[src/rtl/voting_tally_ctrl.sv]
// Serial ballot collector: dedups voter ids, tallies yes/no, decides strict majority.
// Latency: last ballot or close -> one DECIDE cycle -> done on the following edge.
// Backpressure: ballot_ready is high only while collecting; rejected ballots are still consumed.
module voting_tally_ctrl #(
  parameter int unsigned NUM_VOTERS = 8,
  parameter int unsigned ID_W       = $clog2(NUM_VOTERS),
  parameter int unsigned CNT_W      = $clog2(NUM_VOTERS + 1)
) (
  input  logic             clk,
  input  logic             rst_n,
  input  logic             start,
  input  logic             close,
  input  logic             ballot_valid,
  output logic             ballot_ready,
  input  logic [ID_W-1:0]  ballot_id,
  input  logic             ballot_vote,
  output logic             busy,
  output logic             done,
  output logic             result,
  output logic             tie,
  output logic [CNT_W-1:0] yes_cnt,
  output logic [CNT_W-1:0] no_cnt,
  output logic             dup_err
);

  typedef enum logic [1:0] {
    S_IDLE,
    S_COLLECT,
    S_DECIDE,
    S_DONE
  } state_t;

  state_t                state_q, state_d;
  logic [NUM_VOTERS-1:0] mask_q, mask_d;
  logic [CNT_W-1:0]      yes_q, yes_d, no_q, no_d;
  logic                  result_q, result_d, tie_q, tie_d, dup_q, dup_d;
  logic                  id_ok;

  // With a power-of-two voter count every encodable id is a real voter.
  generate
    if (NUM_VOTERS == (1 << ID_W)) begin : g_id_full
      assign id_ok = 1'b1;
    end else begin : g_id_part
      assign id_ok = (32'(ballot_id) < NUM_VOTERS);
    end
  endgenerate

  always_comb begin
    state_d  = state_q;
    mask_d   = mask_q;
    yes_d    = yes_q;
    no_d     = no_q;
    result_d = result_q;
    tie_d    = tie_q;
    dup_d    = 1'b0;
    case (state_q)
      S_IDLE, S_DONE: begin
        if (start) begin
          state_d  = S_COLLECT;
          mask_d   = '0;
          yes_d    = '0;
          no_d     = '0;
          result_d = 1'b0;
          tie_d    = 1'b0;
        end
      end
      S_COLLECT: begin
        if (ballot_valid) begin
          if (id_ok && !mask_q[ballot_id]) begin
            mask_d = mask_q | (NUM_VOTERS'(1) << ballot_id);
            if (ballot_vote) yes_d = yes_q + 1'b1;
            else             no_d  = no_q + 1'b1;
          end else begin
            dup_d = 1'b1;
          end
        end
        // Looking at the post-update mask lets the final ballot close the election on its own edge.
        if (close || (&mask_d)) state_d = S_DECIDE;
      end
      S_DECIDE: begin
        result_d = (yes_q > no_q);
        tie_d    = (yes_q == no_q);
        state_d  = S_DONE;
      end
      default: state_d = S_IDLE;
    endcase
  end

  always_ff @(posedge clk or negedge rst_n) begin
    if (!rst_n) begin
      state_q  <= S_IDLE;
      mask_q   <= '0;
      yes_q    <= '0;
      no_q     <= '0;
      result_q <= 1'b0;
      tie_q    <= 1'b0;
      dup_q    <= 1'b0;
    end else begin
      state_q  <= state_d;
      mask_q   <= mask_d;
      yes_q    <= yes_d;
      no_q     <= no_d;
      result_q <= result_d;
      tie_q    <= tie_d;
      dup_q    <= dup_d;
    end
  end

  assign ballot_ready = (state_q == S_COLLECT);
  assign busy         = (state_q == S_COLLECT) || (state_q == S_DECIDE);
  assign done         = (state_q == S_DONE);
  assign result       = result_q;
  assign tie          = tie_q;
  assign yes_cnt      = yes_q;
  assign no_cnt       = no_q;
  assign dup_err      = dup_q;

endmodule

[config.mk]
export PLATFORM = asap7
export DESIGN_NAME = voting_tally_ctrl
export DESIGN_NICKNAME = d
export VERILOG_FILES = /design/src/rtl/voting_tally_ctrl.sv
export SDC_FILE = /design/constraint.sdc
export NUM_CORES = 1
export LEC_CHECK = 0
export ABC_AREA = 1
export CORE_MARGIN = 1
export CORE_UTILIZATION = 40
export CORNER = TC
export DETAILED_ROUTE_END_ITERATION = 8
export DONT_BUFFER_PORTS = 1
export PLACE_DENSITY = 0.55
export SETUP_SLACK_MARGIN = 50.0
export SYNTH_ARGS = -nofsm -noshare
export SYNTH_HDL_FRONTEND = slang
export SYNTH_SLANG_ARGS = --single-unit
[constraint.sdc]
# times in ps, capacitances in fF
create_clock -name clk -period 685 [get_ports clk]
set_input_delay 137 -clock clk [delete_from_list [all_inputs] [get_ports clk]]
set_output_delay 137 -clock clk [all_outputs]
set_load 0.5 [all_outputs]
# After elaboration in Yosys (flattened, before gate mapping)
# Cells that the tools add are included.
[word_totals] register_bits=21 in_bits=9 output_inout_bits=14 elab_cells=60
[classes] addsub=2 magnitude_cmp=2 n_eq_ne=10 shifts=1 muxes=25 bitwise=1 n_reduce_logical=12
[op_table] cell="$mux 8" n=4
[op_table] cell="$mux 4" n=7
[op_table] cell="$pmux 4 s2" n=2
[op_table] cell="$pmux 8 s2" n=1
[op_table] cell="$reduce_and 5->1" n=2
[op_table] cell="$add 4x1->4 const B" n=2
[op_table] cell="$ne 2x2->1 const B" n=4
[op_table] cell="$or 8x8->8" n=1
[op_table] cell="$reduce_and 8->1" n=1
[op_table] cell="$shl 1x3->8 const A" n=1
[op_table] cell="$pmux 2 s3" n=1
[op_table] cell="$reduce_and 2->1" n=3
[op_table] cell="$mux 1" n=5
[op_table] cell="$eq 2x2->1 const B" n=2
[op_table] cell="$eq 4x4->1" n=1
[op_table] cell="$gt 4x4->1" n=1
[op_table] cell="$lt 3x4->1 const B" n=1
[op_table] cell="$mux 2" n=2
[op_table] cell="$ne 2x1->1 const B" n=2
[op_table] cell="$pmux 1 s2" n=2
[op_table] cell="$reduce_bool 2->1" n=2
[op_table] cell="$bmux 1 s3" n=1
[op_table] cell="$eq 2x1->1 const B" n=1
[op_table] cell="$logic_not 2->1" n=1
[op_table] cell="other kinds (2)" n=3

# Logic depth before layout (Yosys ltp)
[logic_depth] depth_word=9 mapped_depth=10 depth_no_buf=9

# Least setup slack after synthesis
# Ideal clock, no wire load.
[synth_path] kind="in2reg" start="in ballot_id[0]" end="reg yes_q[0], in the netlist yes_cnt[0]" setup_time_ps=28.3 t_arrival_ps=299.4 required_time_ps=656.7 path_slack_ps=357.3 cell_stages=9 n_path_buf=1 cell_sequence="BUFx12f -> INVx11 -> NAND2x2 -> AO21x2 -> NAND2x1 -> NOR2x1 -> OAI21x1 -> NOR2x1 -> OAI21x1"
[synth_via] elab_chain_cells=4
[synth_lines] element="start, declared" line="15" source="input logic [ID_W-1:0] ballot_id,"
[synth_lines] element="$bmux 1 s3" line="69" source="if (id_ok && !mask_q[ballot_id]) begin"
[synth_lines] element="$mux 1 (implied by the code)" line="69"
[synth_lines] element="$ne 2x2->1 (no line)"
[synth_lines] element="$reduce_and 5->1 (no line)"
[synth_lines] element="end signal, assigned" line="101" source="yes_q <= yes_d;"
[synth_lines] element="end, declared" line="35" source="logic [CNT_W-1:0] yes_q, yes_d, no_q, no_d;"
# No other way between the ends. The select of a mux whose other input is x is not followed.
# A chain may end at the register's enable or synchronous reset.

# Worst setup path in the final report
[layout_path] start="reg state_q[1]" end="out busy"
[layout_via] elab_chain_cells=2 elab_cells_between_ends=3 cone_classes="2 x eq/ne; 1 x reduce/logical"
[layout_lines] element="start, declared" line="33" source="state_t state_q, state_d;"
[layout_lines] element="start signal, assigned" line="99" source="state_q <= state_d;"
[layout_lines] element="$eq 2x1->1"
[layout_lines] element="via ballot_ready" line="14" source="output logic ballot_ready,"
[layout_lines] element="$logic_or 1x1->1" line="110" source="assign busy = (state_q == S_COLLECT) || (state_q == S_DECIDE);"
[layout_lines] element="end, declared" line="17" source="output logic busy,"
# The timed path passes the listed nets, and every way through them passes these cells.

==> results by group <==
Run status
  – Outcome: complete, no violations

Placement
  – PortBufs: 0
  – Pre-CTS setup slack: 298 ps
  – Placed Area: 27.8 um^2
  – Post-DP HPWL: 400 um
  – RePlAce Congestion: 0.553

Synth
  – Mapped Cells: 214
  – Yosys top cell area share: 0.304
  – Adder-cell share of the synthesized area: 0
  – Simple-Gate Fraction of Synth Area: 0.334
  – #FFs+latches synth: 21
  – Yosys warnings: 1
  – Post-synthesis cell area: 26.2 um^2
  – Xor/xnor share of the synthesized area: 0.00612
  – Top-count cell post-synth: INVx1
  – Largest family of logic cells by synthesized area: simple AND/OR/NAND/NOR gates
  – List of most frequent post-synthesis cells: 34 x INVx1, 33 x NOR2x1, 24 x NAND2x1
  – Synth Flop Type: DFFASRHQNx1
  – Syn avg cell area: 0.122 um^2
  – Sequential area share after synthesis: 0.304
  – Compound-gate portion of the synthesized area: 0.247
  – Synth async-reset ratio: 1.00
  – Synth top area cells: DFFASRHQNx1 30%, NOR2x1 11%, OAI21x1 8.5%, NAND2x1 8.0%, AO21x1 5.7%
  – Area leader, netlist: DFFASRHQNx1
  – Unique cell type count in the Yosys netlist: 26

Critical path
  – Max stage delay on crit path: 93 ps
  – WP data required: 548 ps
  – Worst reg2reg path depth: 7
  – Crit-path cells: INVx4 > NOR2x2 > INVx1 > NAND2x1
  – CP Capture Type: primary output
  – Critical path fanouts, max: 13
  – Worst Path Arrival: 307 ps
  – WS Path Type: register to primary output
  – R2r setup slk: 309 ps
  – Reg2Reg Launch Point: state_q[1]
  – RR Endpoint: yes_cnt[2]
  – Startpoint Class: register
  – Critical path buffers and inverters: 2
  – Delay-heaviest family, CP: flip-flops
  – Slowest-stage cell, CP: DFFASRHQNx1

Drt
  – Highest Signal Layer: M5
  – ANT nets after route: 0
  – Drt wl/cell: 1.77 um
  – DRT iter0 DRCs: 15
  – M4 WL: 54 um
  – Residual DRC count: 0
  – Routed vias: 1767
  – Via/cell ratio: 6.09
  – M3 routed WL: 230 um
  – M2 Routed Length: 212 um
  – Drt total wl: 512 um
  – DRT Pass-1 Iters: 3

Finish
  – Finished Cell Area: 28.1 um^2
  – Layout cell share with drive strength beyond 1: 0.134
  – N_diodes: 0
  – Post-synthesis to final-layout area growth: 7.18%
  – Nets@finish: 242

Clocking
  – # hold bufs at CTS: 0
  – Clock Tree Root: BUFx2
  – CTS max path bufs: 2
  – Post-CTS Setup Bufs: 0
  – # H-tree levels: 1
  – Skew-Pair Late Insertion Delay: 48 ps
  – CTS sink cnt: 21
  – Worst-path clk slew: 38 ps
  – TritonCTS clock tree: built
  – Post_cts resized: 0
  – CTS buffer count: 3

Worst hold path
  – WHS Path Cells: 1
  – Hold/Removal Path Class: register to register
  – HP Start: tie
  – Endpoint of the worst hold path: tie

Timing
  – Setup TNS: 0 ps
  – Clk_skew: 4.01 ps
  – Final setup violation count: 0
  – Endpoints failing hold: 0
  – Relative slew slack: 0.551
  – Final min period: 444 ps
  – Final slew viol count: 0
  – Measured slew at the worst slew-check pin: 144 ps
  – Tcrit/Tclk final: 0.648
  – Fmax: 2250 MHz
  – RSZ-0062 raised after global routing: no
  – Crit path setup slack, layout: 241 ps

Power
  – P_leak: 18.7 nW
  – Peak supply drop: 1.37 mV
  – Total power: 0.209 mW
  – Power Density: 7440 nW/um^2

Floorplanning
  – Initial Utilization: 0.416
  – Total die area: 102 um^2
  – Chip width: 10.1 um
  – Placeable Area: 63.0 um^2
  – Die height: 10.1 um
  – Row Count: 29
  – I/O pin cnt: 23

Job
  – Total of max-cap violations: 0

GRT
  – Vias in the first global route: 1579
  – GRT Resource Usage Total: 0.0631
  – First-pass GRT wire length: 796 um
  – Grt ovf: 0
  – Largest net degree at the start of global routing: 22
## placed cells by master, fill, tap and decap left out, types with 2 or more instances in the layout
| cell | instances |
|---|---|
| OAI22x1 | 3 |
| OR3x1 | 2 |
| NAND2x2 | 7 |
| AND3x1 | 8 |
| INVx1 | 34 |
| NAND3x1 | 8 |
| AO21x1 | 17 |
| OAI21x1 | 19 |
| OA21x2 | 9 |
| DFFASRHQNx1 | 21 |
| AOI21x1 | 10 |
| BUFx2 | 4 |
| NOR2x1 | 33 |
| NAND2x1 | 24 |
| AND2x2 | 5 |
| TIEHIx1 | 21 |
## registers in the layout, indices dropped and copies added, names as in the netlist
register,count
dup_err,1
mask_q,8
no_cnt,4
result,1
state_q,2
tie,1
yes_cnt,4
## cell type report
class                      count  area [um^2]
clock buffer                   4        0.292
fill                         364         34.9
inverter                      37         1.82
multi-input combinational    149         15.4
sequential                    21         7.96
tap                           58         1.69
tie                           21        0.919
## power breakdown
part / switching, mW / internal, mW / leakage [nW] / total [mW]
Combinational: 0.0844 / 0.0431 / 15.3 / 0.127
Sequential: 0.0164 / 0.0474 / 3.15 / 0.0638
Clock: 0.0116 / 0.00598 / 0.273 / 0.0175
## per-layer routing
metal	vias up	global-route usage
M7	-	0
M6	0	0
M5	0	0.0144
M4	16	0.0243
M3	106	0.115
M2	951	0.155
M1	694	-
## logic make-up after synthesis
family | after synthesis
other cells | 1
simple gates | 88
compound gates | 60
flops | 21
xor+xnor | 1
buf+inv | 43
## worst max-delay path by stage
stage	slack (ps)	from	depth (start not counted)	end
2_1_floorplan	357	ballot_id[0]	9	yes_cnt[0]
3_3_place_gp	301	state_q[1]	4	busy
3_5_place_dp	298	state_q[1]	4	busy
4_1_cts	236	state_q[1]	4	busy
5_1_grt	226	state_q[1]	4	busy
6_report	241	state_q[1]	4	busy
## worst register-to-register path, stage delays in order (launching register included)
cell and delay [ps]:
DFFASRHQNx1 94, INVx4 19, NOR2x2 26, INVx1 81
OAI21x1 36, AOI21x1 63, NAND3x1 29, NAND2x2 16
## metrics by stage
stage,hold slack [ps],util,cells
5_1_grt,53.7,0.445,290
6_report,53.8,0.445,290
3_5_place_dp,57.4,0.441,286
2_1_floorplan,54.8,-,234
3_3_place_gp,57.0,0.441,286
4_1_cts,54.9,0.445,290
(Power assumes the default switching activity.)
